[config.mk]
export PLATFORM = ihp-sg13g2
export DESIGN_NAME = data_mem_arbiter
export DESIGN_NICKNAME = d
export VERILOG_FILES = /design/src/rtl/bip_pkg.sv /design/src/rtl/data_mem_arbiter_rr_arbiter2.sv /design/src/rtl/data_mem_arbiter.sv
export SDC_FILE = /design/constraint.sdc
export NUM_CORES = 1
export LEC_CHECK = 0
export ABC_AREA = 1
export BUFFER_PORTS_ARGS = -buffer_cell sg13g2_buf_1
export CAP_MARGIN = 10
export CORE_ASPECT_RATIO = 0.6
export CORE_MARGIN = 20
export CORE_UTILIZATION = 35
export CTS_BUF_LIST = sg13g2_buf_16
export DETAILED_ROUTE_END_ITERATION = 10
export GPL_TIMING_DRIVEN = 0
export PLACE_DENSITY = 0.67
export SYNTH_ARGS = -nofsm -noshare
export SYNTH_HDL_FRONTEND = slang
export SYNTH_SLANG_ARGS = --single-unit
[constraint.sdc]
create_clock -name clk -period 1.15 [get_ports clk]
set_clock_uncertainty 0.1 [all_clocks]
set_input_delay 0.0575 -clock clk [delete_from_list [all_inputs] [get_ports clk]]
set_output_delay 0.0575 -clock clk [all_outputs]
set_load 0.1 [all_outputs]
[src/rtl/bip_pkg.sv]
// Shared BIP definitions: default widths, arbiter FSM state encoding and port indices.
// The arbiter's fixed-priority build option is selected with ARB_FIXED_PRIO_EN.
package bip_pkg;

  localparam int ADDR_W = 11;
  localparam int DATA_W = 16;

  typedef enum logic [1:0] {
    ST_IDLE   = 2'd0,
    ST_ACCESS = 2'd1,
    ST_RESP   = 2'd2
  } state_t;

  localparam logic PORT_CPU = 1'b0;
  localparam logic PORT_DBG = 1'b1;

endpackage

[src/rtl/data_mem_arbiter_rr_arbiter2.sv]
// rr_arbiter2: two-way request picker with a round-robin pointer.
// Build option ARB_FIXED_PRIO_EN: the pointer is held at 0, so port 0 always
// wins contention. The pick logic is the same in both builds.
module rr_arbiter2
  import bip_pkg::*;
(
  input  logic clk,
  input  logic rst,
  input  logic i_req0,
  input  logic i_req1,
  input  logic i_update,
  output logic o_any,
  output logic o_winner
);

  logic r_ptr;
  logic w_winner;

  // Contention goes to the pointer; a lone request always wins.
  always_comb begin
    w_winner = PORT_CPU;
    if (i_req0 && i_req1) begin
      w_winner = r_ptr;
    end else if (i_req1) begin
      w_winner = PORT_DBG;
    end
  end

  // Pointer moves to the other port after every grant (held at 0 in fixed priority).
  always_ff @(posedge clk) begin
    if (rst) begin
      r_ptr <= PORT_CPU;
    end else if (i_update && o_any) begin
`ifdef ARB_FIXED_PRIO_EN
      r_ptr <= PORT_CPU;
`else
      r_ptr <= ~w_winner;
`endif
    end
  end

  assign o_any    = i_req0 | i_req1;
  assign o_winner = w_winner;

endmodule

[src/rtl/data_mem_arbiter.sv]
// data_mem_arbiter: shares the single-port synchronous data memory between the
// CPU port (0) and the debug/loader port (1). IDLE -> ACCESS -> (RESP) -> IDLE.
// Handshake: a requester holds pN_req with stable fields until it sees pN_ready
// high on a rising edge; that edge consumes the request. Read data follows as a
// one-cycle pN_rvalid pulse on the next cycle; pN_rdata is 0 outside that pulse.
// Build option ARB_FIXED_PRIO_EN selects fixed priority (port 0 wins contention).
module data_mem_arbiter
  import bip_pkg::*;
#(
  parameter int ADDR_W = bip_pkg::ADDR_W,
  parameter int DATA_W = bip_pkg::DATA_W
) (
  input  logic              clk,
  input  logic              rst,
  input  logic              p0_req,
  input  logic              p0_we,
  input  logic [ADDR_W-1:0] p0_addr,
  input  logic [DATA_W-1:0] p0_wdata,
  output logic              p0_ready,
  output logic              p0_rvalid,
  output logic [DATA_W-1:0] p0_rdata,
  input  logic              p1_req,
  input  logic              p1_we,
  input  logic [ADDR_W-1:0] p1_addr,
  input  logic [DATA_W-1:0] p1_wdata,
  output logic              p1_ready,
  output logic              p1_rvalid,
  output logic [DATA_W-1:0] p1_rdata,
  output logic              mem_rd,
  output logic              mem_wr,
  output logic [ADDR_W-1:0] mem_addr,
  output logic [DATA_W-1:0] mem_wdata,
  input  logic [DATA_W-1:0] mem_rdata,
  output logic              owner,
  output logic              busy,
  output logic [1:0]        dbg_state
);

  state_t              r_state;
  state_t              w_next_state;
  logic                r_we;
  logic                r_owner;
  logic [ADDR_W-1:0]   r_addr;
  logic [DATA_W-1:0]   r_wdata;
  logic                w_any;
  logic                w_winner;
  logic                w_grant;

  // Requests are only looked at in IDLE; a grant there also advances the pointer.
  assign w_grant = (r_state == ST_IDLE) && w_any;

  rr_arbiter2 u_arb (
    .clk      (clk),
    .rst      (rst),
    .i_req0   (p0_req),
    .i_req1   (p1_req),
    .i_update (w_grant),
    .o_any    (w_any),
    .o_winner (w_winner)
  );

  // State register.
  always_ff @(posedge clk) begin
    if (rst) begin
      r_state <= ST_IDLE;
    end else begin
      r_state <= w_next_state;
    end
  end

  // Next state: writes finish in ACCESS, reads take one more cycle for the data.
  always_comb begin
    w_next_state = r_state;
    case (r_state)
      ST_IDLE:   if (w_any) w_next_state = ST_ACCESS;
      ST_ACCESS: w_next_state = r_we ? ST_IDLE : ST_RESP;
      ST_RESP:   w_next_state = ST_IDLE;
      default:   w_next_state = ST_IDLE;
    endcase
  end

  // Latch the winning request; these registers drive the memory bus directly.
  always_ff @(posedge clk) begin
    if (rst) begin
      r_we    <= 1'b0;
      r_owner <= PORT_CPU;
      r_addr  <= '0;
      r_wdata <= '0;
    end else if (w_grant) begin
      r_owner <= w_winner;
      r_we    <= (w_winner == PORT_DBG) ? p1_we    : p0_we;
      r_addr  <= (w_winner == PORT_DBG) ? p1_addr  : p0_addr;
      r_wdata <= (w_winner == PORT_DBG) ? p1_wdata : p0_wdata;
    end
  end

  // Strobes, handshakes and read-data routing, all decoded from state and owner.
  always_comb begin
    mem_rd    = 1'b0;
    mem_wr    = 1'b0;
    p0_ready  = 1'b0;
    p1_ready  = 1'b0;
    p0_rvalid = 1'b0;
    p1_rvalid = 1'b0;
    p0_rdata  = '0;
    p1_rdata  = '0;
    if (r_state == ST_ACCESS) begin
      mem_rd   = ~r_we;
      mem_wr   = r_we;
      p0_ready = (r_owner == PORT_CPU);
      p1_ready = (r_owner == PORT_DBG);
    end
    if (r_state == ST_RESP) begin
      if (r_owner == PORT_DBG) begin
        p1_rvalid = 1'b1;
        p1_rdata  = mem_rdata;
      end else begin
        p0_rvalid = 1'b1;
        p0_rdata  = mem_rdata;
      end
    end
  end

  assign mem_addr  = r_addr;
  assign mem_wdata = r_wdata;
  assign owner     = r_owner;
  assign busy      = (r_state != ST_IDLE);
  assign dbg_state = r_state;

endmodule

==> results.txt, run 1 <==
----------------------------------------------------
[Floorplan]
  Number of placed I/O pins ... 145
  Y dimension of the die ... 118 µm
  Core box area ... 9310 µm²
  Die Footprint ... 20,100 µm²
  Number of tap cells added at floorplan ... 0
  Initial standard-cell utilization of the core ... 0.382
  Floorplan row count ... 19
  Die extent in x ... 170 µm

[CTS]
  Worst-case clock buffer depth ... 2
  Clock root buffer master ... sg13g2_buf_16
  Hold bufs inserted after CTS ... 0
  CTS H-Tree Depth ... 3
  CTS tree ... built
  Clk sink count ... 32
  Number of CTS-inserted buffers ... 9
  Post-CTS clock slew at the launch and capture registers of the worst setup and hold paths ... 0.02 ns
  Worst-Skew Late Latency ... 0.16 ns

[Global route]
  Number of global-route vias before repair ... 2,545
  Overflow left after global routing ... 0
  Largest net degree at the start of global routing ... 9
  Global-route usage over all layers ... 0.0843
  Initial antenna violation count ... 0
  Global-route wire length before repair ... 18,500 µm

[Routing]
  Total wire length ... 13,500 µm
  Via count ... 2,506
  Detailed Routing Iterations Pass 1 ... 4
  Initial drt markers ... 149
  DRC ... 0
  Antenna Nets Post-Route ... 0
  Average detailed-routed wire length per instance ... 25.9 µm
  Post-detailed-route via-to-cell ratio ... 4.80

[Synth]
  Flops & latches, synth ... 32
  Number of standard cells after synthesis ... 295
  Post-synth cell types ... 14
  Sequential fraction of the synthesis area ... 0.441
  Yosys warning count ... 1
  Mean cell area of the mapped netlist ... 12.1 µm²
  Mapped Area ... 3560 µm²

[Pwr]
  Leakage power of the design ... 0.229 µW
  Worst IR Drop VDD ... 0.0104 V
  Power per cell area ... 666 nW/µm²

[Timing]
  Setup WS post-layout ... -0.110 ns
  Final sum of negative setup slack ... -1.84 ns
  Share of the clock period used by the worst path after layout ... 1.10
  RSZ-0062 raised after global routing ... true
  Max Clock Freq ... 794 MHz
  Final Max Tran Viols ... 0
  Final count of hold timing violations ... 0
  Relative slew slack ... 0.822
  Post-route minimum period ... 1.26 ns
  Number of max-fanout violations in the final report ... 0
  Final setup violation count ... 42
  Slew at the pin closest to its max-slew limit ... 0.446 ns

[Worst hold path]
  Hold path depth ... 2
  Endpoint with the worst hold slack ... mem_wdata[0]$_SDFFE_PP0P_
  Worst hold path class ... input pin to register
  Min-Delay Startpoint ... rst

[Outcome]
  Violations in the final reports ... setup timing
  Status ... finished with violations

[Layout]
  Commonest cells after routing, fill and taps aside ... 133 x sg13g2_buf_1, 63 x sg13g2_nand2_1, 52 x sg13g2_nor2_2
  Synthesis-to-finish area growth ... 88.4%
  Final antenna diode count ... 0
  Fraction of layout instances using a drive strength above 1 ... 0.297
  Final-layout fill cell count ... 450
  Post-Route Utilization ... 0.720
  Total number of nets in the final design ... 593
  Most common library cell in the layout ignoring fill and taps ... sg13g2_buf_1

[Critical path]
  Reg2reg end ... mem_wdata[8]$_SDFFE_PP0P_
  Worst r2r src ... dbg_state[0]$_SDFFE_PP0P_
  Critical path peak fanout ... 8
  Critical path data arrival time ... 1.10 ns
  Worst Path Required ... 0.99 ns
  Path depth of the worst reg2reg path ... 9
  Worst Setup Path Type ... register to output pin
  Worst Setup End Kind ... output pin
  Reg2Reg Setup Slack ... -0.06 ns
  Worst Setup Start Kind ... register

[Place]
  Final Wtd Congestion ... 0.581
  IO Port Bufs ... 143
  Total half-perimeter wirelength after legalization and detailed placement ... 9830 µm

[Flow run]
  Number of violations of the max-capacitance limit ... 0

----------------------------------------------------
[critical path: stages, from the launching register on]
cell and delay [ns]:
sg13g2_dfrbpq_2 0.19, sg13g2_buf_1 0.08, sg13g2_inv_2 0.03, sg13g2_nand2_2 0.06, sg13g2_nor2_2 0.12, sg13g2_inv_4 0.06
sg13g2_buf_8 0.09, sg13g2_buf_16 0.08, sg13g2_nor2_2 0.09, sg13g2_buf_8 0.13
[repair_timing]
action / 4_1_cts / 5_1_grt
endpoints found under the setup margin: 67 / 49
gates resized for setup: 107 / 62
pin swaps: 20 / 18
setup buffers: 14 / 14
[metal layers]
| layer | up-vias | global-route usage | wire [µm] |
|---|---|---|---|
| Metal1 | 1339 | - | - |
| Metal2 | 1107 | 0.204 | 6990 |
| Metal3 | 58 | 0.140 | 6030 |
| Metal4 | 2 | 0 | 477 |
| Metal5 | - | 0 | 21 |
[power breakdown]
part,internal (µW),switching [µW]
sequential,1640,40.3
combinational,383,821
clock,1150,427
[cells in the mapped netlist]
cell type	number	area share
sg13g2_a21oi_1	6	0.015
sg13g2_inv_2	1	0.0020
sg13g2_nand2_2	1	0.0031
sg13g2_nor2_1	89	0.18
sg13g2_nor3_1	1	0.0025
sg13g2_inv_1	24	0.037
sg13g2_tiehi	1	0.0020
sg13g2_nand2_1	69	0.14
sg13g2_dfrbpq_1	32	0.44
sg13g2_buf_1	13	0.027
sg13g2_nand3_1	28	0.071
sg13g2_buf_2	2	0.0051
sg13g2_nor2_2	2	0.0061
sg13g2_nor2b_1	26	0.066
[state kept, by name, indices dropped and copies added (netlist names)]
register,flops
dbg_state,2
mem_addr,11
mem_wdata,16
owner,1
r_we,1
u_arb.r_ptr,1
[per-stage QoR]
stage | instances | area, µm² | setup WS (ns) | power, µW | hold slack (ns)
6_report | 522 | 6700 | -0.110 | 4470 | 0.00967
3_5_place_dp | 484 | 5210 | -0.426 | 2690 | 0.175
5_1_grt | 522 | 6700 | -0.162 | 4610 | 0.0150
4_1_cts | 512 | 6290 | -0.115 | 4410 | 0.00299
3_3_place_gp | 469 | 5100 | -0.147 | 2660 | 0.166
2_1_floorplan | 326 | 4060 | -0.422 | 2450 | 0.107
[cell type report]
cell class / count / area, µm² / share of cell area
plain buffers: 15 / 223 / 0.0333
clock buffers: 9 / 408 / 0.0609
clock inverters: 7 / 38.1 / 0.00568
inverters: 25 / 160 / 0.0238
multi-input cells: 222 / 2000 / 0.299
flip-flops and latches: 32 / 1570 / 0.235
tie cells: 32 / 232 / 0.0346
repair buffers: 180 / 2070 / 0.309
[cells by family after synthesis]
kind of cell	Yosys count	synth area share
DFF	32	0.441
buffers and inverters	40	0.0704
other	1	0.00204
AOI/OAI and AO/OA	6	0.0153
and+or+nand+nor	216	0.472
[worst max-delay path by stage]
stage | start | endpoint | slack, ns | depth (start not counted)
after global placement | dbg_state[0]$_SDFFE_PP0P_ | mem_addr[8]$_SDFFE_PP0P_ | -0.15 | 8
after floorplan | dbg_state[1]$_SDFFE_PP0P_ | p0_rdata[0] | -0.42 | 5
final | dbg_state[0]$_SDFFE_PP0P_ | p0_rdata[1] | -0.11 | 9
after CTS | dbg_state[1]$_SDFFE_PP0P_ | mem_wdata[11]$_SDFFE_PP0P_ | -0.12 | 10
after detailed placement | dbg_state[0]$_SDFFE_PP0P_ | mem_addr[8]$_SDFFE_PP0P_ | -0.43 | 10
after global routing | dbg_state[0]$_SDFFE_PP0P_ | p0_rdata[1] | -0.16 | 9
Power figures use the tool's default switching activity.
==> run 2, diff against run 1 <==
CORE_ASPECT_RATIO = unset   (was 0.6)
==> run 2 against run 1 <==
Net effect:
- the run still ends with setup timing unresolved
- sequential power is essentially flat
- critical endpoint is now p0_rdata[12]
- largest power group unchanged
- critical path type unchanged
- final cell count grew 0.19%
- die area shrank 1.3%
==> results.txt, run 2 (synthesized netlist as in run 1, its figures left out) <==
----------------------------------------------------
[Critical path]
  Worst Setup Start Kind ... register (unchanged)
  Worst Path Required ... 0.99 ns (about the same)
  Worst Setup Path Type ... register to output pin (unchanged)
  Reg2reg end ... mem_addr[2]$_SDFFE_PP0P_ (was mem_wdata[8]$_SDFFE_PP0P_)
  Startpoint of the most critical setup path ... dbg_state[0]$_SDFFE_PP0P_ (unchanged)
  Critical path peak fanout ... 8 (unchanged)
  Critical path data arrival time ... 1.08 ns (was 1.10 ns)
  Path depth of the worst reg2reg path ... 10 (was 9)
  Worst r2r src ... dbg_state[0]$_SDFFE_PP0P_ (unchanged)
  Worst Setup End Kind ... output pin (unchanged)
  Reg2Reg Setup Slack ... -0.04 ns (was -0.06 ns)

[Timing]
  Final setup violation count ... 41 (was 42)
  Slew at the pin closest to its max-slew limit ... 0.446 ns (about the same)
  Share of the clock period used by the worst path after layout ... 1.07 (was 1.10)
  RSZ-0062 raised after global routing ... true (unchanged)
  Number of max-fanout violations in the final report ... 0 (unchanged)
  Fin Hold WS ... 0.0305 ns (was 0.00967 ns)
  Setup WS post-layout ... -0.0862 ns (was -0.110 ns)
  Max Clock Freq ... 809 MHz (was 794 MHz)
  Post-route minimum period ... 1.24 ns (was 1.26 ns)
  Relative slew slack ... 0.822 (about the same)
  Final Max Tran Viols ... 0 (unchanged)
  Final count of hold timing violations ... 0 (unchanged)

[Flow run]
  Number of violations of the max-capacitance limit ... 0 (unchanged)

[Worst hold path]
  Min-Delay Startpoint ... p0_addr[5] (was rst)
  Hold path depth ... 4 (was 2)
  Endpoint with the worst hold slack ... mem_addr[5]$_SDFFE_PP0P_ (was mem_wdata[0]$_SDFFE_PP0P_)
  Worst hold path class ... input pin to register (unchanged)

[Routing]
  Average detailed-routed wire length per instance ... 25.7 µm (was 25.9 µm)
  Total Metal4 wirelength after detailed routing ... 621 µm (was 477 µm)
  Initial drt markers ... 187 (was 149)
  Detailed Routing Iterations Pass 1 ... 4 (unchanged)
  Total wire length ... 13,400 µm (was 13,500 µm)
  Max layer used ... Metal4 (was Metal5)
  Antenna Nets Post-Route ... 0 (unchanged)
  Metal3 wire length ... 5140 µm (was 6030 µm)
  Post-detailed-route via-to-cell ratio ... 4.85 (was 4.80)
  Via count ... 2,534 (was 2,506)
  DRC ... 0 (unchanged)
  Wl on Metal2 ... 7680 µm (was 6990 µm)

[Global route]
  Global-route wire length before repair ... 18,600 µm (was 18,500 µm)
  Number of global-route vias before repair ... 2,558 (was 2,545)
  Global-route usage over all layers ... 0.0866 (was 0.0843)
  Initial antenna violation count ... 0 (unchanged)
  Overflow left after global routing ... 0 (unchanged)
  Largest net degree at the start of global routing ... 9 (unchanged)

[Pwr]
  Register share of total power ... 0.373 (was 0.377)
  Logic pwr share ... 0.275 (was 0.270)
  Total power ... 4500 µW (was 4470 µW)
  Worst IR Drop VDD ... 0.0113 V (was 0.0104 V)
  Clk pwr share ... 0.352 (was 0.354)
  Leakage power of the design ... 0.238 µW (was 0.229 µW)
  Power per cell area ... 664 nW/µm² (was 666 nW/µm²)
  Internal power of the cells ... 3210 µW (was 3180 µW)
  Switching part of the total power ... 0.287 (was 0.288)
  Psw ... 1290 µW (about the same)

[Layout]
  Most common library cell in the layout ignoring fill and taps ... sg13g2_buf_1 (unchanged)
  Synthesis-to-finish area growth ... 90.5% (was 88.4%)
  Total number of nets in the final design ... 594 (was 593)
  Flip-flop count of the largest register, all copies and words added ... 16 (unchanged)
  Final antenna diode count ... 0 (unchanged)
  Commonest cells after routing, fill and taps aside ... 129 x sg13g2_buf_1, 63 x sg13g2_nand2_1, 51 x sg13g2_nor2_2 (was 133 x sg13g2_buf_1, 63 x sg13g2_nand2_1, 52 x sg13g2_nor2_2)
  Final-layout fill cell count ... 450 (unchanged)
  Post-Route Utilization ... 0.715 (was 0.720)
  Filler-free cell count of the finished design ... 523 (was 522)
  Fraction of layout instances using a drive strength above 1 ... 0.300 (was 0.297)

[CTS]
  Clock root buffer master ... sg13g2_buf_16 (unchanged)
  CTS tree ... built (unchanged)
  Worst-case clock buffer depth ... 2 (unchanged)
  Post-CTS clock slew at the launch and capture registers of the worst setup and hold paths ... 0.02 ns (about the same)
  Number of CTS-inserted buffers ... 9 (unchanged)
  Clk sink count ... 32 (unchanged)
  Worst-Skew Late Latency ... 0.16 ns (about the same)
  CTS H-Tree Depth ... 3 (unchanged)

[Floorplan]
  Initial standard-cell utilization of the core ... 0.375 (was 0.382)
  Floorplan row count ... 25 (was 19)
  Die Footprint ... 19,800 µm² (was 20,100 µm²)
  Die extent in x ... 141 µm (was 170 µm)
  Y dimension of the die ... 141 µm (was 118 µm)
  Core box area ... 9480 µm² (was 9310 µm²)
  Number of tap cells added at floorplan ... 0 (unchanged)
  Number of placed I/O pins ... 145 (unchanged)

[Place]
  Final Wtd Congestion ... 0.599 (was 0.581)
  Total half-perimeter wirelength after legalization and detailed placement ... 9470 µm (was 9830 µm)
  Setup slack at placement ... -0.430 ns (was -0.426 ns)
  IO Port Bufs ... 143 (unchanged)
  Placed cell count ... 484 (unchanged)

[Outcome]
  Violations in the final reports ... setup timing (unchanged)
  Status ... finished with violations (unchanged)

----------------------------------------------------
-- run 2: cell count changes in the layout (fill, tap and decap cells not counted) --
cell	change
sg13g2_nor2b_2	-2
sg13g2_buf_16	-2
sg13g2_a21oi_2	+1
sg13g2_nor2_2	-1
sg13g2_dlygate4sd3_1	+1
sg13g2_buf_1	-4
sg13g2_nor2b_1	+2
sg13g2_buf_4	-3
sg13g2_a21oi_1	-1
sg13g2_buf_2	-1
sg13g2_nor2_1	+1
sg13g2_buf_8	+10
-- run 2: how the worst max path moves through the flow --
stage,depth (start not counted),end
finish,9,p0_rdata[12]
global route,9,p0_rdata[12]
CTS,10,mem_wdata[11]$_SDFFE_PP0P_
detailed placement,10,mem_addr[7]$_SDFFE_PP0P_
global placement,8,mem_addr[5]$_SDFFE_PP0P_
floorplan,5,p0_rdata[0]
-- run 2: cell type report --
type                            count  area (µm²)  area share
Buffer                             15         223      0.0329
Inverter                           25         160      0.0236
Sequential cell                    32        1570       0.232
Timing Repair Buffer              181        2150       0.317
Clock buffer                        9         408      0.0602
Clock inverter                      7        38.1     0.00562
Multi-Input combinational cell    222        2000       0.294
Tie cell                           32         232      0.0343
-- run 2: what timing repair did --
action / in CTS / in global routing
setup buffers: 25 / 4
gates resized for setup: 108 / 70
hold buffers: 1 / 0
hold endpoints to repair: 1 / 0
pin swaps: 13 / 23
setup endpoints to repair: 65 / 53
-- run 2: power groups by stage --
stage / sequential, µW / clock [µW] / combinational, µW
global placement: 1690 / 0 / 971
CTS: 1680 / 1600 / 1170
global route: 1690 / 1650 / 1310
finish: 1680 / 1590 / 1240
detailed placement: 1690 / 0 / 1000
floorplan: 2010 / 0 / 443
-- run 2: per-stage QoR --
stage	setup TNS, ns	area [µm²]
after floorplan	-19.15	4060
after global placement	-3.54	5100
after detailed placement	-12.49	5210
after CTS	-0.967	6410
after global routing	-3.91	6780
final	-1.02	6780
-- run 2: critical path: stages (launching register included) --
cell             delay [ns]
sg13g2_dfrbpq_2        0.19
sg13g2_buf_1           0.08
sg13g2_inv_2           0.03
sg13g2_nand2_2         0.06
sg13g2_nor2_2          0.10
sg13g2_inv_4           0.05
sg13g2_buf_8           0.08
sg13g2_buf_8           0.09
sg13g2_nor2_2          0.10
sg13g2_buf_8           0.14
-- run 2: metal layers --
layer / vias to the layer above / track usage
Metal1: 1342 / -
Metal5: - / 0
Metal3: 71 / 0.125
Metal4: 0 / 0
Metal2: 1121 / 0.236
==> run 3, diff against run 2 <==
MAX_ROUTING_LAYER = Metal4   (was unset)
==> run 3 against run 2 <==
Net effect:
- the run still ends with setup timing unresolved
- non-clock buffer count increased by 1
- design area increased by 0.99%
- setup slack better by 0.021 ns
- global-route usage increased by 3.4 points
- final cell count rose by 0.19%
- first-iteration DRC count down 33%
- die area is the same
- core utilization rose by 0.71 points
- critical path type is now register to register
- highest routed layer unchanged
==> results.txt, run 3 (synthesized netlist as in run 1, its figures left out) <==
----------------------------------------------------
[Critical path]
  Worst Setup Path Type ... register to register (was register to output pin)
  Critical path peak fanout ... 8 (unchanged)
  Reg2Reg Setup Slack ... -0.07 ns (was -0.04 ns)
  Worst Path Required ... 1.08 ns (was 0.99 ns)
  Worst Setup Start Kind ... register (unchanged)
  Critical path data arrival time ... 1.15 ns (was 1.08 ns)
  Worst Setup End Kind ... register (was output pin)

[Worst hold path]
  Worst hold path class ... input pin to register (unchanged)

[Global route]
  Initial antenna violation count ... 0 (unchanged)
  Number of global-route vias before repair ... 2,575 (was 2,558)
  Global-route usage over all layers ... 0.121 (was 0.0866)
  Global-route wire length before repair ... 18,600 µm (about the same)
  Largest net degree at the start of global routing ... 9 (unchanged)
  Overflow left after global routing ... 0 (unchanged)

[CTS]
  CTS tree ... built (unchanged)
  Worst-Skew Late Latency ... 0.16 ns (about the same)
  Number of CTS-inserted buffers ... 9 (unchanged)
  Clk sink count ... 32 (unchanged)
  Worst-case clock buffer depth ... 2 (unchanged)
  CTS H-Tree Depth ... 3 (unchanged)
  Clock root buffer master ... sg13g2_buf_16 (unchanged)
  Post-CTS clock slew at the launch and capture registers of the worst setup and hold paths ... 0.02 ns (about the same)

[Routing]
  Initial drt markers ... 126 (was 187)
  Total wire length ... 14,100 µm (was 13,400 µm)
  Antenna Nets Post-Route ... 0 (unchanged)
  Post-detailed-route via-to-cell ratio ... 4.93 (was 4.85)
  Detailed Routing Iterations Pass 1 ... 4 (unchanged)
  DRC ... 0 (unchanged)
  Average detailed-routed wire length per instance ... 26.8 µm (was 25.7 µm)
  Via count ... 2,585 (was 2,534)

[Floorplan]
  Floorplan row count ... 25 (unchanged)
  Core box area ... 9480 µm² (unchanged)
  Die extent in x ... 141 µm (unchanged)
  Initial standard-cell utilization of the core ... 0.375 (unchanged)
  Die Footprint ... 19,800 µm² (unchanged)
  Number of placed I/O pins ... 145 (unchanged)
  Number of tap cells added at floorplan ... 0 (unchanged)
  Y dimension of the die ... 141 µm (unchanged)

[Timing]
  Fin Hold WS ... 0.0236 ns (was 0.0305 ns)
  Number of max-fanout violations in the final report ... 0 (unchanged)
  Final count of hold timing violations ... 0 (unchanged)
  Final setup violation count ... 42 (was 41)
  Share of the clock period used by the worst path after layout ... 1.06 (was 1.07)
  Final sum of negative setup slack ... -1.68 ns (was -1.02 ns)
  Max Clock Freq ... 823 MHz (was 809 MHz)
  Relative slew slack ... 0.818 (was 0.822)
  Setup WS post-layout ... -0.0656 ns (was -0.0862 ns)
  RSZ-0062 raised after global routing ... true (unchanged)
  Slew at the pin closest to its max-slew limit ... 0.455 ns (was 0.446 ns)
  Post-route minimum period ... 1.22 ns (was 1.24 ns)
  Final Max Tran Viols ... 0 (unchanged)

[Pwr]
  Leakage power of the design ... 0.234 µW (was 0.238 µW)
  Total power ... 4540 µW (was 4500 µW)
  Power per cell area ... 663 nW/µm² (was 664 nW/µm²)
  Worst IR Drop VDD ... 0.0127 V (was 0.0113 V)

[Place]
  Final Wtd Congestion ... 0.751 (was 0.599)
  IO Port Bufs ... 143 (unchanged)
  Total half-perimeter wirelength after legalization and detailed placement ... 9470 µm (unchanged)
  Setup slack at placement ... -0.430 ns (unchanged)

[Layout]
  Synthesis-to-finish area growth ... 92.4% (was 90.5%)
  Total number of nets in the final design ... 595 (was 594)
  Final antenna diode count ... 0 (unchanged)
  Commonest cells after routing, fill and taps aside ... 128 x sg13g2_buf_1, 61 x sg13g2_nand2_1, 51 x sg13g2_nor2_2 (was 129 x sg13g2_buf_1, 63 x sg13g2_nand2_1, 51 x sg13g2_nor2_2)
  Most common library cell in the layout ignoring fill and taps ... sg13g2_buf_1 (unchanged)
  Flip-flop count of the largest register, all copies and words added ... 16 (unchanged)
  Fraction of layout instances using a drive strength above 1 ... 0.311 (was 0.300)

[Flow run]
  Number of violations of the max-capacitance limit ... 0 (unchanged)

[Outcome]
  Status ... finished with violations (unchanged)
  Violations in the final reports ... setup timing (unchanged)

----------------------------------------------------
## run 3: changes by cell type in the layout (fill, tap and decap cells not counted), sizes merged
cell  delta
buf      +1
## run 3: worst max-delay path, cell delays in order, from the launching register on
cell	delay, ns
sg13g2_dfrbpq_2	0.19
sg13g2_nor2_2	0.09
sg13g2_buf_8	0.10
sg13g2_inv_4	0.03
sg13g2_nor2_2	0.10
sg13g2_nand2_2	0.14
sg13g2_buf_8	0.12
sg13g2_buf_16	0.08
sg13g2_nor2b_1	0.05
sg13g2_nor2_1	0.04
sg13g2_nor2_1	0.05
## run 3: cell type report
type | instances | area, µm²
Sequential cell | 32 | 1570
Inverter | 25 | 160
Fill cell | 454 | 2630
Clock inverter | 7 | 38.1
Timing Repair Buffer | 182 | 2200
Clock buffer | 9 | 408
Buffer | 15 | 225
Multi-Input combinational cell | 222 | 2010
Tie cell | 32 | 232
## run 3: timing repair
item / 4_1_cts / 5_1_grt
setup buffers: 25 / 5
endpoints found under the setup margin: 65 / 55
resized for setup: 108 / 78
pin swaps: 13 / 22
endpoints found under the hold margin: 1 / 0
hold buffers: 1 / 0
## run 3: power breakdown
group	internal, µW	total (µW)	switching, µW
sequential	1640	1680	36.4
combinational	430	1270	837
clock	1150	1590	438
## run 3: path summary, 6_finish.rpt
check                                                from                        end  cells after the start
worst min register to register          r_we$_SDFFE_PP0P_  dbg_state[1]$_SDFFE_PP0P_                      1
worst max register to register  dbg_state[0]$_SDFFE_PP0P_   mem_addr[7]$_SDFFE_PP0P_                     10
worst min-delay path                          p0_wdata[5]  mem_wdata[5]$_SDFFE_PP0P_                      4
worst max-delay path            dbg_state[0]$_SDFFE_PP0P_   mem_addr[7]$_SDFFE_PP0P_                     10
## run 3: layer usage
| layer | GRT usage | routed length [µm] |
|---|---|---|
| Metal5 | - | 0 |
| Metal4 | 0 | 725 |
| Metal3 | 0.124 | 5260 |
| Metal2 | 0.237 | 8090 |
## run 3: stage by stage
step | util | instances | cell area (µm²)
6_report | 0.722 | 524 | 6850
5_1_grt | 0.722 | 524 | 6850
4_1_cts | 0.676 | 523 | 6410
3_5_place_dp | 0.549 | 484 | 5210
3_3_place_gp | 0.538 | 469 | 5100
2_1_floorplan | - | 326 | 4060
